--- config.mk ---
export PLATFORM = asap7
export DESIGN_NAME = multicycle_ctrl_flat
export DESIGN_NICKNAME = d
export VERILOG_FILES = /design/src/rtl/multicycle_ctrl_if.sv /design/src/rtl/multicycle_ctrl.sv /design/src/flat_wrapper.sv
export SDC_FILE = /design/constraint.sdc
export NUM_CORES = 1
export LEC_CHECK = 0
export BUFFER_PORTS_ARGS = -buffer_cell BUFx2_ASAP7_75t_R
export CORE_MARGIN = 2
export CORE_UTILIZATION = 30
export CORNER = TC
export CTS_BUF_LIST = BUFx8_ASAP7_75t_R
export DETAILED_ROUTE_END_ITERATION = 16
export SLEW_MARGIN = 5
export SYNTH_ARGS = -nofsm -noshare
export SYNTH_HDL_FRONTEND = slang
export SYNTH_SLANG_ARGS = --single-unit
--- constraint.sdc ---
# times in ps, capacitances in fF
create_clock -name clk -period 660 [get_ports clk]
set_clock_uncertainty 20 [all_clocks]
set_input_delay 132 -clock clk [delete_from_list [all_inputs] [get_ports clk]]
set_output_delay 132 -clock clk [all_outputs]
set_load 3 [all_outputs]
--- src/rtl/multicycle_ctrl_if.sv ---
// ----------------------------------------------------------------------------
// multicycle_ctrl_if
// Bundles the control FSM's decode inputs, the memory handshake and the
// datapath select/enable outputs.
//   master : the control FSM (drives selects, enables, mem_req/mem_we, traps)
//   slave  : datapath + memory side (drives opcode, cmp_true, mem_ack)
// Signals:
//   opcode[6:0]   IR[6:0], valid from DECODE onward
//   cmp_true      branch compare result, valid in BRANCH
//   mem_ack       memory completes the current request this cycle
//   mem_req/mem_we, ir_write, pc_write, pc_src, alu_op[1:0],
//   alu_a_sel[1:0], alu_b_sel[1:0], reg_write, wb_sel[1:0],
//   illegal, bus_err (sticky traps), state[3:0] (debug)
// ----------------------------------------------------------------------------
interface multicycle_ctrl_if;
  logic [6:0] opcode;
  logic       cmp_true;
  logic       mem_ack;
  logic       mem_req;
  logic       mem_we;
  logic       ir_write;
  logic       pc_write;
  logic       pc_src;
  logic [1:0] alu_op;
  logic [1:0] alu_a_sel;
  logic [1:0] alu_b_sel;
  logic       reg_write;
  logic [1:0] wb_sel;
  logic       illegal;
  logic       bus_err;
  logic [3:0] state;

  modport master (
    input  opcode, cmp_true, mem_ack,
    output mem_req, mem_we, ir_write, pc_write, pc_src, alu_op,
           alu_a_sel, alu_b_sel, reg_write, wb_sel, illegal, bus_err, state
  );

  modport slave (
    output opcode, cmp_true, mem_ack,
    input  mem_req, mem_we, ir_write, pc_write, pc_src, alu_op,
           alu_a_sel, alu_b_sel, reg_write, wb_sel, illegal, bus_err, state
  );
endinterface

--- src/rtl/multicycle_ctrl.sv ---
// ----------------------------------------------------------------------------
// multicycle_ctrl
// Main control FSM of the multicycle RV32I core. Sequences
// fetch/decode/execute/memory/writeback, drives datapath selects and write
// enables, produces the alu_op code for the ALU-control decoder, and
// handshakes with the unified memory port (req/ack). Illegal opcodes and
// memory timeouts park the FSM in TRAP until reset.
// Parameters:
//   MEM_TIMEOUT  max unacknowledged mem-state cycles (0 = never time out)
//   CNT_W        timeout counter width, MEM_TIMEOUT < 2**CNT_W
// Ports:
//   clk    core clock, rising edge
//   rst_n  synchronous active-low reset
//   bus    multicycle_ctrl_if.master (decode inputs, handshake, selects)
// ----------------------------------------------------------------------------
module multicycle_ctrl #(
  parameter int MEM_TIMEOUT = 0,
  parameter int CNT_W       = 8
) (
  input  logic                  clk,
  input  logic                  rst_n,
  multicycle_ctrl_if.master     bus
);

  localparam logic [3:0] S_IDLE   = 4'd0;
  localparam logic [3:0] S_FETCH  = 4'd1;
  localparam logic [3:0] S_DECODE = 4'd2;
  localparam logic [3:0] S_EXEC_R = 4'd3;
  localparam logic [3:0] S_EXEC_I = 4'd4;
  localparam logic [3:0] S_ADDR   = 4'd5;
  localparam logic [3:0] S_MEM_RD = 4'd6;
  localparam logic [3:0] S_MEM_WR = 4'd7;
  localparam logic [3:0] S_WB_ALU = 4'd8;
  localparam logic [3:0] S_WB_MEM = 4'd9;
  localparam logic [3:0] S_BRANCH = 4'd10;
  localparam logic [3:0] S_JUMP   = 4'd11;
  localparam logic [3:0] S_TRAP   = 4'd15;

  localparam logic [6:0] OP_R     = 7'b0110011;
  localparam logic [6:0] OP_IMM   = 7'b0010011;
  localparam logic [6:0] OP_LUI   = 7'b0110111;
  localparam logic [6:0] OP_AUIPC = 7'b0010111;
  localparam logic [6:0] OP_LOAD  = 7'b0000011;
  localparam logic [6:0] OP_STORE = 7'b0100011;
  localparam logic [6:0] OP_BR    = 7'b1100011;
  localparam logic [6:0] OP_JAL   = 7'b1101111;
  localparam logic [6:0] OP_JALR  = 7'b1100111;

  // ALU operand select codes
  localparam logic [1:0] A_PC    = 2'b00;
  localparam logic [1:0] A_OLDPC = 2'b01;
  localparam logic [1:0] A_RS1   = 2'b10;
  localparam logic [1:0] A_ZERO  = 2'b11;
  localparam logic [1:0] B_RS2   = 2'b00;
  localparam logic [1:0] B_IMM   = 2'b01;
  localparam logic [1:0] B_FOUR  = 2'b10;

  localparam logic [CNT_W-1:0] TO_LIM = CNT_W'(MEM_TIMEOUT);

  logic [3:0]       state_q, state_d;
  logic [CNT_W-1:0] cnt_q, cnt_d;
  logic             illegal_q, illegal_d;
  logic             bus_err_q, bus_err_d;
  logic             jalr_q, jalr_d;

  logic             in_mem;
  logic             timeout_hit;

  logic       mem_req, mem_we, ir_write, pc_write, pc_src, reg_write;
  logic [1:0] alu_op, a_sel, b_sel, wb_sel;

  assign in_mem = (state_q == S_FETCH) || (state_q == S_MEM_RD) ||
                  (state_q == S_MEM_WR);

  // The cycle that would take the count to the limit traps only if it is
  // not acked; an ack in that same cycle completes normally.
  assign timeout_hit = (MEM_TIMEOUT != 0) && in_mem && !bus.mem_ack &&
                       ((cnt_q + CNT_W'(1)) == TO_LIM);

  // Next-state logic
  always_comb begin
    state_d   = state_q;
    illegal_d = illegal_q;
    bus_err_d = bus_err_q;
    jalr_d    = jalr_q;
    case (state_q)
      S_IDLE:   state_d = S_FETCH;
      S_FETCH: begin
        if (bus.mem_ack) begin
          state_d = S_DECODE;
        end else if (timeout_hit) begin
          state_d   = S_TRAP;
          bus_err_d = 1'b1;
        end
      end
      S_DECODE: begin
        jalr_d = 1'b0;
        case (bus.opcode)
          OP_R:                    state_d = S_EXEC_R;
          OP_IMM, OP_LUI, OP_AUIPC: state_d = S_EXEC_I;
          OP_LOAD, OP_STORE:       state_d = S_ADDR;
          OP_BR:                   state_d = S_BRANCH;
          OP_JAL:                  state_d = S_JUMP;
          OP_JALR: begin
            state_d = S_EXEC_I;
            jalr_d  = 1'b1;
          end
          default: begin
            state_d   = S_TRAP;
            illegal_d = 1'b1;
          end
        endcase
      end
      S_EXEC_R: state_d = S_WB_ALU;
      S_EXEC_I: state_d = jalr_q ? S_JUMP : S_WB_ALU;
      S_ADDR:   state_d = (bus.opcode == OP_LOAD) ? S_MEM_RD : S_MEM_WR;
      S_MEM_RD: begin
        if (bus.mem_ack) begin
          state_d = S_WB_MEM;
        end else if (timeout_hit) begin
          state_d   = S_TRAP;
          bus_err_d = 1'b1;
        end
      end
      S_MEM_WR: begin
        if (bus.mem_ack) begin
          state_d = S_FETCH;
        end else if (timeout_hit) begin
          state_d   = S_TRAP;
          bus_err_d = 1'b1;
        end
      end
      S_WB_ALU, S_WB_MEM, S_BRANCH, S_JUMP: state_d = S_FETCH;
      S_TRAP:   state_d = S_TRAP;
      default:  state_d = S_IDLE;
    endcase
  end

  // Counter restarts on every state change (so on entry to each mem state)
  // and saturates rather than wrapping when no timeout is configured.
  always_comb begin
    cnt_d = cnt_q;
    if (state_d != state_q) begin
      cnt_d = '0;
    end else if (in_mem && !bus.mem_ack && (cnt_q != '1)) begin
      cnt_d = cnt_q + CNT_W'(1);
    end
  end

  // Output decode
  always_comb begin
    mem_req   = 1'b0;
    mem_we    = 1'b0;
    ir_write  = 1'b0;
    pc_write  = 1'b0;
    pc_src    = 1'b0;
    reg_write = 1'b0;
    alu_op    = 2'b00;
    a_sel     = A_PC;
    b_sel     = B_RS2;
    wb_sel    = 2'b00;
    case (state_q)
      S_FETCH: begin
        mem_req = 1'b1;
        a_sel   = A_PC;
        b_sel   = B_FOUR;
        if (bus.mem_ack) begin
          ir_write = 1'b1;
          pc_write = 1'b1;
        end
      end
      S_DECODE: begin
        // Branch/JAL target computed early into ALU-out.
        a_sel = A_OLDPC;
        b_sel = B_IMM;
      end
      S_EXEC_R: begin
        a_sel  = A_RS1;
        b_sel  = B_RS2;
        alu_op = 2'b10;
      end
      S_EXEC_I: begin
        b_sel = B_IMM;
        if (bus.opcode == OP_IMM) begin
          a_sel  = A_RS1;
          alu_op = 2'b01;
        end else if (bus.opcode == OP_LUI) begin
          a_sel = A_ZERO;
        end else if (bus.opcode == OP_AUIPC) begin
          a_sel = A_OLDPC;
        end else begin
          a_sel = A_RS1;
        end
      end
      S_ADDR: begin
        a_sel = A_RS1;
        b_sel = B_IMM;
      end
      S_MEM_RD: mem_req = 1'b1;
      S_MEM_WR: begin
        mem_req = 1'b1;
        mem_we  = 1'b1;
      end
      S_WB_ALU: begin
        reg_write = 1'b1;
        wb_sel    = 2'b00;
      end
      S_WB_MEM: begin
        reg_write = 1'b1;
        wb_sel    = 2'b01;
      end
      S_BRANCH: begin
        a_sel    = A_RS1;
        b_sel    = B_RS2;
        alu_op   = 2'b11;
        pc_write = bus.cmp_true;
        pc_src   = 1'b1;
      end
      S_JUMP: begin
        reg_write = 1'b1;
        wb_sel    = 2'b10;
        pc_write  = 1'b1;
        if (jalr_q) begin
          // JALR target rs1+imm goes straight from the ALU to the PC.
          pc_src = 1'b0;
          a_sel  = A_RS1;
          b_sel  = B_IMM;
        end else begin
          pc_src = 1'b1;
        end
      end
      default: ;
    endcase
  end

  always_ff @(posedge clk) begin
    if (!rst_n) begin
      state_q   <= S_IDLE;
      cnt_q     <= '0;
      illegal_q <= 1'b0;
      bus_err_q <= 1'b0;
      jalr_q    <= 1'b0;
    end else begin
      state_q   <= state_d;
      cnt_q     <= cnt_d;
      illegal_q <= illegal_d;
      bus_err_q <= bus_err_d;
      jalr_q    <= jalr_d;
    end
  end

  assign bus.mem_req   = mem_req;
  assign bus.mem_we    = mem_we;
  assign bus.ir_write  = ir_write;
  assign bus.pc_write  = pc_write;
  assign bus.pc_src    = pc_src;
  assign bus.alu_op    = alu_op;
  assign bus.alu_a_sel = a_sel;
  assign bus.alu_b_sel = b_sel;
  assign bus.reg_write = reg_write;
  assign bus.wb_sel    = wb_sel;
  assign bus.illegal   = illegal_q;
  assign bus.bus_err   = bus_err_q;
  assign bus.state     = state_q;

endmodule

--- src/flat_wrapper.sv ---
// flat-port wrapper written by rule: the top's interface ports become plain ports
module multicycle_ctrl_flat 
#(
  parameter int MEM_TIMEOUT = 0,
  parameter int CNT_W       = 8
)
  (clk, rst_n, bus_opcode, bus_cmp_true, bus_mem_ack, bus_mem_req, bus_mem_we, bus_ir_write, bus_pc_write, bus_pc_src, bus_alu_op, bus_alu_a_sel, bus_alu_b_sel, bus_reg_write, bus_wb_sel, bus_illegal, bus_bus_err, bus_state);
  multicycle_ctrl_if bus_i ();
  input  logic clk;
  input  logic rst_n;
  input wire logic [$bits(bus_i.opcode)-1:0] bus_opcode;
  input wire logic [$bits(bus_i.cmp_true)-1:0] bus_cmp_true;
  input wire logic [$bits(bus_i.mem_ack)-1:0] bus_mem_ack;
  output wire logic [$bits(bus_i.mem_req)-1:0] bus_mem_req;
  output wire logic [$bits(bus_i.mem_we)-1:0] bus_mem_we;
  output wire logic [$bits(bus_i.ir_write)-1:0] bus_ir_write;
  output wire logic [$bits(bus_i.pc_write)-1:0] bus_pc_write;
  output wire logic [$bits(bus_i.pc_src)-1:0] bus_pc_src;
  output wire logic [$bits(bus_i.alu_op)-1:0] bus_alu_op;
  output wire logic [$bits(bus_i.alu_a_sel)-1:0] bus_alu_a_sel;
  output wire logic [$bits(bus_i.alu_b_sel)-1:0] bus_alu_b_sel;
  output wire logic [$bits(bus_i.reg_write)-1:0] bus_reg_write;
  output wire logic [$bits(bus_i.wb_sel)-1:0] bus_wb_sel;
  output wire logic [$bits(bus_i.illegal)-1:0] bus_illegal;
  output wire logic [$bits(bus_i.bus_err)-1:0] bus_bus_err;
  output wire logic [$bits(bus_i.state)-1:0] bus_state;
  assign bus_i.opcode = bus_opcode;
  assign bus_i.cmp_true = bus_cmp_true;
  assign bus_i.mem_ack = bus_mem_ack;
  assign bus_mem_req = bus_i.mem_req;
  assign bus_mem_we = bus_i.mem_we;
  assign bus_ir_write = bus_i.ir_write;
  assign bus_pc_write = bus_i.pc_write;
  assign bus_pc_src = bus_i.pc_src;
  assign bus_alu_op = bus_i.alu_op;
  assign bus_alu_a_sel = bus_i.alu_a_sel;
  assign bus_alu_b_sel = bus_i.alu_b_sel;
  assign bus_reg_write = bus_i.reg_write;
  assign bus_wb_sel = bus_i.wb_sel;
  assign bus_illegal = bus_i.illegal;
  assign bus_bus_err = bus_i.bus_err;
  assign bus_state = bus_i.state;
  multicycle_ctrl #(.MEM_TIMEOUT(MEM_TIMEOUT), .CNT_W(CNT_W)) u_core (.clk(clk), .rst_n(rst_n), .bus(bus_i));
endmodule
==> impl_metrics.py, run 1 <==
metrics = {
    "run_status": {
        "status": "finished, final reports clean",
    },
    "drt": {
        "wl_m4_um": 37,
        "wl_per_cell_um": 1.689,
        "drt_wl_total_um": 309,
        "wl_m2_um": 134,
        "vias": 1119,
        "wl_m3_um": 127,
        "ant_nets": 0,
        "drtIter0Drc": 39,
        "drc_errors": 0,
        "viasPerCell": 6.115,
        "top_layer": "M5",
        "dr.pass1.iters": 2,
    },
    "floorplan": {
        "fp.dieW_um": 10.32,
        "core.rowCount": 22,
        "die_h_um": 10.32,
        "core_area_um2": 37.21,
        "die_area_um2": 106.5,
        "start_util_pct": 32.21,
        "ios": 31,
    },
    "sta": {
        "max_freq_ghz": 2.161,
        "maxSlewViolCount": 0,
        "tightest_slew_ps": 141.0,
        "hold_viol_final": 0,
        "maxSlewHeadroom_pct": 55.92,
        "rsz0062_at_grt": "false",
        "finalCritPeriodShare_pct": 70.13,
        "min_period_ps": 462.9,
        "timing.final.ws_setup_ps": 197.1,
        "tns_ps": 0,
        "setup_viol": 0,
    },
    "cells_and_area": {
        "synthToLayoutAreaGrowth_pct": 28.22,
        "fin_area_um2": 15.37,
        "nets": 152,
        "drive_gt1_share_pct": 51.08,
        "n_antenna_cell": 0,
    },
    "setup_path": {
        "crit_type": "input port to primary output",
        "crit_arrival_ps": 311,
        "crit_path_end_kind": "primary output",
        "critical_path_required_ps": 508,
        "cp_max_fo": 4,
        "cp-start-kind": "input port",
    },
    "power_and_ir_drop": {
        "p_leak_uw": 0.01427,
        "peakVddDrop_mv": 1.575,
        "powerDensity_nw_per_um2": 9645,
    },
    "placement": {
        "gp_congestion": 0.4861,
        "io_buffer_count": 29,
        "hpwl_um": 257.7,
        "post-place-ws_ps": 197.1,
        "placed_area_um2": 14.84,
    },
    "logic_synthesis": {
        "synth_cells": 112,
        "synth_seq_area_share_pct": 14.60,
        "syn_nets": 123,
        "ys_seq_elements": 6,
        "synth-main-ff-cell": "DFFHQNx1",
        "async_flop_share_pct": 0,
        "netlist_area_um2": 11.99,
        "synth.avg_cell_area_um2": 0.1070,
        "yosys_warnings": 1,
        "synth_cell_types": 32,
    },
    "clocking": {
        "cts_max_path_buffers": 2,
        "cts_tree": "done",
        "cts_post_setup_buffers_inserted": 0,
        "clkTransAtPathRegs_ps": 9,
        "cts_made_buffers": 3,
        "root_buffer": "BUFx8",
        "htree_num_levels": 1,
        "cts_resized": 0,
        "clk_latency_ps": 41,
        "cts.sinks": 6,
        "postCtsHoldBufs": 0,
    },
    "grt": {
        "grt_pass1_vias": 1029,
        "grt_max_degree": 16,
        "grtUsageTotal_pct": 3.424,
        "grt-ovfl-total": 0,
        "grt_pass1_wl_um": 488,
    },
    "hold_path": {
        "hold_path_class": "flop to flop",
    },
    "job": {
        "max_cap_viol_count": 0,
    },
}
==> synthesized netlist by cell type, types with 2 or more instances <==
cell type / n / area (um2)
OAI21x1: 2 / 0.2333
AO221x1: 2 / 0.2916
NAND2x2: 2 / 0.2916
AO21x1: 7 / 0.6124
INVx4: 2 / 0.1750
AND2x4: 2 / 0.2916
OA21x2: 6 / 0.6124
OA211x2: 9 / 1.050
BUFx4f: 2 / 0.2333
OR3x1: 5 / 0.4374
INVx1: 8 / 0.3499
AND2x2: 9 / 0.7873
AO32x1: 3 / 0.3499
NAND2x1: 6 / 0.5249
AND3x1: 14 / 1.225
OR4x1: 2 / 0.2041
DFFHQNx1: 6 / 1.750
AOI21x1: 3 / 0.3499
NOR2x1: 6 / 0.5249
OR2x2: 3 / 0.2624
AND4x1: 2 / 0.2041
==> logic make-up (layout without fill, tap and decap cells) <==
kind of cell	count (synthesis)	after routing	share of synthesized area, %
AO/OA/AOI/OAI	34	34	31.87
AND/OR/NAND/NOR	53	53	41.85
buffers and inverters	17	44	9.976
other	1	1	0.3650
XOR/XNOR	1	1	1.338
flip-flops	6	6	14.60
==> worst max-delay path, cell delays in order <==
cell and delay, ps:
BUFx2 19, INVx1 14, AND4x1 44, NAND2x1 15, OR3x1 30, AO32x1 31, BUFx2 25
==> through the flow <==
stage	hold slack (ps)	cells	util (%)	power, uW
floorplan	59.12	112	-	111.8
global placement	48.06	180	39.89	129.6
detailed placement	47.89	180	39.89	130.5
CTS	48.46	183	41.30	150.0
global route	49.76	183	41.30	154.9
finish	48.10	183	41.30	148.2
==> routing by layer <==
metal / up-vias / GRT usage [%]
M7: - / 0
M6: 0 / 0
M5: 0 / 1.069
M4: 12 / 2.080
M3: 66 / 5.822
M2: 584 / 7.769
M1: 457 / -
==> where the power goes <==
group	internal, uW	switching (uW)
combinational	46.9	48.0
clock	15.3	4.03
sequential	18.1	15.8
==> layout make-up <==
type	count	area, um2
Sequential cell	6	1.750
Inverter	12	0.6561
Fill cell	203	21.84
Tie cell	1	0.04374
Timing Repair Buffer	29	2.114
Multi-Input combinational cell	88	8.996
Tap cell	44	1.283
Clock buffer	3	0.5249
==> flip-flops by register name, indices dropped and copies added (netlist names) <==
register and count:
u_core.bus.illegal 1, u_core.jalr_q 1, u_core.bus.state 4
==> worst paths after layout <==
path                                       endpoint  cells past startpoint           startpoint  slack (ps)
worst min register to register   u_core.bus.illegal                      2   u_core.bus.illegal          48
worst min-delay path             u_core.bus.illegal                      2   u_core.bus.illegal          48
worst max register to register  u_core.bus.state[0]                      5  u_core.bus.state[0]         364
worst max-delay path               bus_alu_a_sel[1]                      7        bus_opcode[3]         197
==> cells in the final DEF (no fill, tap or decap), types with 3 or more instances in the layout <==
cell / count
AND2x2: 9
AND3x1: 14
AO21x1: 7
AO32x1: 3
AOI21x1: 3
BUFx2: 29
BUFx8: 3
DFFHQNx1: 6
INVx1: 8
NAND2x1: 6
NOR2x1: 6
OA211x2: 9
OA21x2: 6
OR2x2: 3
OR3x1: 5
Note: power is estimated with default switching activity, not from simulation.
==> inputs of run 2 (changes only) <==
==> constraint.sdc (replaced) <==
# times in ps, capacitances in fF
create_clock -name clk -period 467 [get_ports clk]
set_clock_uncertainty 20 [all_clocks]
set_input_delay 93.4 -clock clk [delete_from_list [all_inputs] [get_ports clk]]
set_output_delay 93.4 -clock clk [all_outputs]
set_load 3 [all_outputs]
==> impl_metrics.py, run 2 (synthesis results as in run 1) <==
metrics = {
    "drt": {
        "vias": 1091,
        "drt_wl_total_um": 309,
        "drc_errors": 0,
        "viasPerCell": 5.929,
        "wl_per_cell_um": 1.679,
        "drtIter0Drc": 52,
        "ant_nets": 0,
        "dr.pass1.iters": 3,
    },
    "clocking": {
        "cts_post_setup_buffers_inserted": 0,
        "clk_latency_ps": 41,
        "htree_num_levels": 1,
        "cts_max_path_buffers": 2,
        "root_buffer": "BUFx8",
        "cts.sinks": 6,
        "cts_made_buffers": 3,
        "postCtsHoldBufs": 0,
        "cts_resized": 0,
        "cts_tree": "done",
        "clkTransAtPathRegs_ps": 9,
    },
    "sta": {
        "maxSlewViolCount": 0,
        "hold_viol_final": 0,
        "tightest_slew_ps": 143.0,
        "tns_ps": 0,
        "finalCritPeriodShare_pct": 86.36,
        "maxSlewHeadroom_pct": 55.32,
        "rsz0062_at_grt": "false",
        "min_period_ps": 403.3,
        "setup_viol": 0,
        "max_freq_ghz": 2.480,
    },
    "power_and_ir_drop": {
        "powerDensity_nw_per_um2": 13650,
        "clkPwrFrac_pct": 13.0,
        "intPower_uw": 114.7,
        "netSwitchingPower_uw": 96.17,
        "p_sw_share_pct": 45.60,
        "p_leak_uw": 0.01439,
        "peakVddDrop_mv": 2.053,
        "pwr-share-seq_pct": 20.6,
        "combPwrFrac_pct": 66.4,
    },
    "cells_and_area": {
        "post-route-util_pct": 41.54,
        "fin_area_um2": 15.45,
        "final_common_cell": "BUFx2",
        "nets": 153,
        "synthToLayoutAreaGrowth_pct": 28.95,
        "n_antenna_cell": 0,
        "drive_gt1_share_pct": 51.43,
        "largest_reg_flops": 4,
        "final_cell_mix": "29 x BUFx2, 14 x AND3x1, 9 x AND2x2, 9 x OA211x2, 8 x INVx1",
    },
    "setup_path": {
        "cp-start-kind": "flop",
        "crit_start": "u_core.bus.state[1]",
        "crit_slowest_cell": "DFFHQNx1",
        "critical_path_required_ps": 354,
        "crit_type": "flop to primary output",
        "crit_path_end_kind": "primary output",
        "r2r-start": "u_core.bus.state[1]",
        "crit_path_max_incr_delay_ps": 110,
        "cp_max_fo": 15,
        "cp_cell_sequence": "INVx4 > AND2x2 > AO21x1 > AO32x1 > BUFx2",
        "crit_arrival_ps": 290,
    },
    "placement": {
        "placed_area_um2": 14.93,
        "io_buffer_count": 29,
        "hpwl_um": 256.2,
        "gp_congestion": 0.4866,
    },
    "grt": {
        "grt_max_degree": 16,
        "grtUsagem3_pct": 5.794,
        "m2_usage_pct": 8.253,
        "grtUsageTotal_pct": 3.514,
        "grt_pass1_wl_um": 498,
        "grt_busiest_layer": "M2",
        "grtUsagem4_pct": 1.857,
        "grt_pass1_vias": 1038,
        "grt-ovfl-total": 0,
    },
    "run_status": {
        "status": "finished, final reports clean",
    },
    "floorplan": {
        "die_area_um2": 106.5,
        "core.rowCount": 22,
        "ios": 31,
        "core_area_um2": 37.21,
        "die_h_um": 10.32,
        "start_util_pct": 32.21,
        "fp.dieW_um": 10.32,
    },
    "job": {
        "max_cap_viol_count": 0,
    },
    "hold_path": {
        "hold_path_class": "flop to flop",
        "holdCritStartpoint": "u_core.bus.illegal",
    },
}
[run 2: cell count changes in the layout (fill, tap and decap cells not counted)]
cell   change
BUFx3      +1
[run 2: layer usage]
layer / vias up / wire length [um]
M7: - / 0
M6: 0 / 0
M5: 0 / 10
M4: 11 / 29
M3: 49 / 127
M2: 572 / 141
M1: 459 / -
[run 2: per-stage QoR]
stage,total power (uW),setup slack [ps],hold slack (ps),instances
6_report,210.9,63.72,48.53,184
5_1_grt,220.7,54.00,50.45,184
4_1_cts,213.1,63.26,48.99,184
3_5_place_dp,185.4,82.96,48.11,181
3_3_place_gp,184.5,83.78,48.05,181
2_1_floorplan,158.0,126.3,59.12,112
[run 2: final timing paths]
path | to | slack, ps | depth (start not counted)
min | u_core.bus.illegal | 49 | 2
min reg2reg | u_core.bus.illegal | 49 | 2
max | bus_alu_b_sel[0] | 64 | 5
max reg2reg | u_core.bus.state[3] | 172 | 5
[run 2: area by class of cell]
class	instances	area, um2
Fill cell	217	21.75
Multi-Input combinational cell	88	8.996
Timing Repair Buffer	30	2.202
Sequential cell	6	1.750
Tap cell	44	1.283
Inverter	12	0.6561
Clock buffer	3	0.5249
Tie cell	1	0.04374
[run 2: worst max-delay path, delay by kind of cell (launching register included)]
kind	cells	cell delay (ps)
compound gates	2	51
buf+inv	2	55
flops	1	110
simple gates	1	31
[run 2: power by group through the flow]
stage | Combinational (uW) | Clock (uW) | Sequential, uW
floorplan | 124 | 0 | 34.2
global placement | 141 | 0 | 43.6
detailed placement | 142 | 0 | 43.7
CTS | 142 | 27.7 | 43.3
global route | 148 | 28.8 | 44.1
finish | 140 | 27.5 | 43.4
==> inputs of run 3 (changes only) <==
--- a/config.mk
+++ b/config.mk
@@ -6,11 +6,11 @@
 export NUM_CORES = 1
 export LEC_CHECK = 0
 export BUFFER_PORTS_ARGS = -buffer_cell BUFx2_ASAP7_75t_R
-export CORE_MARGIN = 2
-export CORE_UTILIZATION = 30
+export CORE_UTILIZATION = 52
 export CORNER = TC
 export CTS_BUF_LIST = BUFx8_ASAP7_75t_R
 export DETAILED_ROUTE_END_ITERATION = 16
+export PLACE_DENSITY = 0.82
 export SLEW_MARGIN = 5
 export SYNTH_ARGS = -nofsm -noshare
 export SYNTH_HDL_FRONTEND = slang
==> impl_metrics.py, run 3 (synthesis results as in run 1) <==
metrics = {
    "run_status": {
        "status": "finished, final reports clean",
    },
    "clocking": {
        "cts.sinks": 6,
        "cts_post_setup_buffers_inserted": 0,
        "cts_tree": "done",
        "cts_max_path_buffers": 2,
        "root_buffer": "BUFx8",
        "postCtsHoldBufs": 0,
        "clk_latency_ps": 41,
        "cts_resized": 0,
        "cts_made_buffers": 3,
        "htree_num_levels": 1,
        "clkTransAtPathRegs_ps": 9,
    },
    "grt": {
        "grt-ovfl-total": 0,
        "grt_max_degree": 16,
        "grt_pass1_vias": 1111,
        "grtUsageTotal_pct": 7.667,
        "grt_pass1_wl_um": 450,
    },
    "cells_and_area": {
        "nets": 153,
        "multi_input_comb_area_um2": 8.996,
        "layout.cells.non_filler": 174,
        "largest_reg_flops": 4,
        "final_cell_mix": "29 x BUFx2, 14 x AND3x1, 9 x AND2x2, 9 x OA211x2, 8 x INVx1",
        "fin_area_um2": 15.16,
        "n_antenna_cell": 0,
        "synthToLayoutAreaGrowth_pct": 26.52,
        "drive_gt1_share_pct": 51.43,
        "fillers": 143,
        "post-route-util_pct": 69.52,
        "final_common_cell": "BUFx2",
        "regArea_um2": 1.750,
    },
    "drt": {
        "drc_errors": 0,
        "ant_nets": 0,
        "vias": 1144,
        "drtIter0Drc": 56,
        "drt_wl_total_um": 260,
        "viasPerCell": 6.575,
        "wl_m4_um": 34,
        "wl_per_cell_um": 1.494,
        "top_layer": "M5",
        "wl_m2_um": 86,
        "dr.pass1.iters": 2,
        "wl_m3_um": 126,
    },
    "setup_path": {
        "cp-start-kind": "flop",
        "crit_arrival_ps": 289,
        "crit_path_end_kind": "primary output",
        "cp_cell_sequence": "INVx2 > AND2x2 > AND3x1 > OR3x1 > BUFx2",
        "cp_max_fo": 13,
        "crit_type": "flop to primary output",
        "crit_path_max_incr_delay_ps": 100,
        "crit_slowest_cell": "DFFHQNx1",
        "critical_path_required_ps": 354,
        "worst-path-buf-inv": 2,
        "crit_family": "flip-flops",
    },
    "floorplan": {
        "core_area_um2": 21.81,
        "core.rowCount": 17,
        "die_area_um2": 46.24,
        "fp.dieW_um": 6.800,
        "start_util_pct": 54.95,
        "die_h_um": 6.800,
        "ios": 31,
    },
    "placement": {
        "gp_congestion": 0.4847,
        "hpwl_um": 206.8,
        "post-place-ws_ps": 81.30,
        "place_inst": 171,
        "placed_area_um2": 14.64,
        "io_buffer_count": 29,
    },
    "sta": {
        "tightest_slew_ps": 140.7,
        "maxSlewHeadroom_pct": 56.02,
        "timing.final.ws_setup_ps": 64.53,
        "min_period_ps": 402.5,
        "rsz0062_at_grt": "false",
        "finalCritPeriodShare_pct": 86.18,
        "hold_viol_final": 0,
        "tns_ps": 0,
        "maxSlewViolCount": 0,
        "max_freq_ghz": 2.485,
        "setup_viol": 0,
    },
    "power_and_ir_drop": {
        "powerDensity_nw_per_um2": 13860,
        "p_leak_uw": 0.01439,
        "peakVddDrop_mv": 4.712,
    },
    "hold_path": {
        "hold_path_class": "flop to flop",
    },
    "job": {
        "max_cap_viol_count": 0,
    },
}
run 3: cell counts in the layout (fill, tap and decap cells not counted):
Identical to the previous run, type by type.
run 3: final cells by class:
type	instances	share of cell area (%)
Multi-Input combinational cell	88	59.33
Clock buffer	3	3.462
Tie cell	1	0.2885
Sequential cell	6	11.54
Tap cell	34	6.538
Timing Repair Buffer	30	14.52
Inverter	12	4.327
run 3: where the power goes:
group | leakage, uW | switching, uW | internal [uW]
Clock | 0.000716 | 6.10 | 21.6
Combinational | 0.0123 | 72.6 | 67.5
Sequential | 0.00134 | 16.7 | 25.6
run 3: path summary, 6_finish.rpt:
check / to / startpoint / cells past startpoint / slack (ps)
worst max-delay path: bus_pc_write / u_core.bus.state[3] / 5 / 65
worst min-delay path: u_core.bus.illegal / u_core.bus.illegal / 2 / 48
worst max register to register: u_core.bus.state[3] / u_core.bus.state[1] / 5 / 173
worst min register to register: u_core.bus.illegal / u_core.bus.illegal / 2 / 48
run 3: tightest hold or removal path: stages (launching register included):
cell      delay [ps]
DFFHQNx1          47
INVx1             10
OA21x2            23
run 3: per-stage QoR:
stage	power (uW)	hold slack (ps)
finish	210.1	48.46
global route	218.3	52.66
CTS	210.7	48.90
detailed placement	183.1	48.70
global placement	181.7	47.10
floorplan	158.0	59.12
run 3: layer usage:
metal  vias up  GRT usage [%]
M7           -              0
M6           0              0
M5           0          3.220
M4          16          3.622
M3          81          15.49
M2         588          15.11
M1         459              -
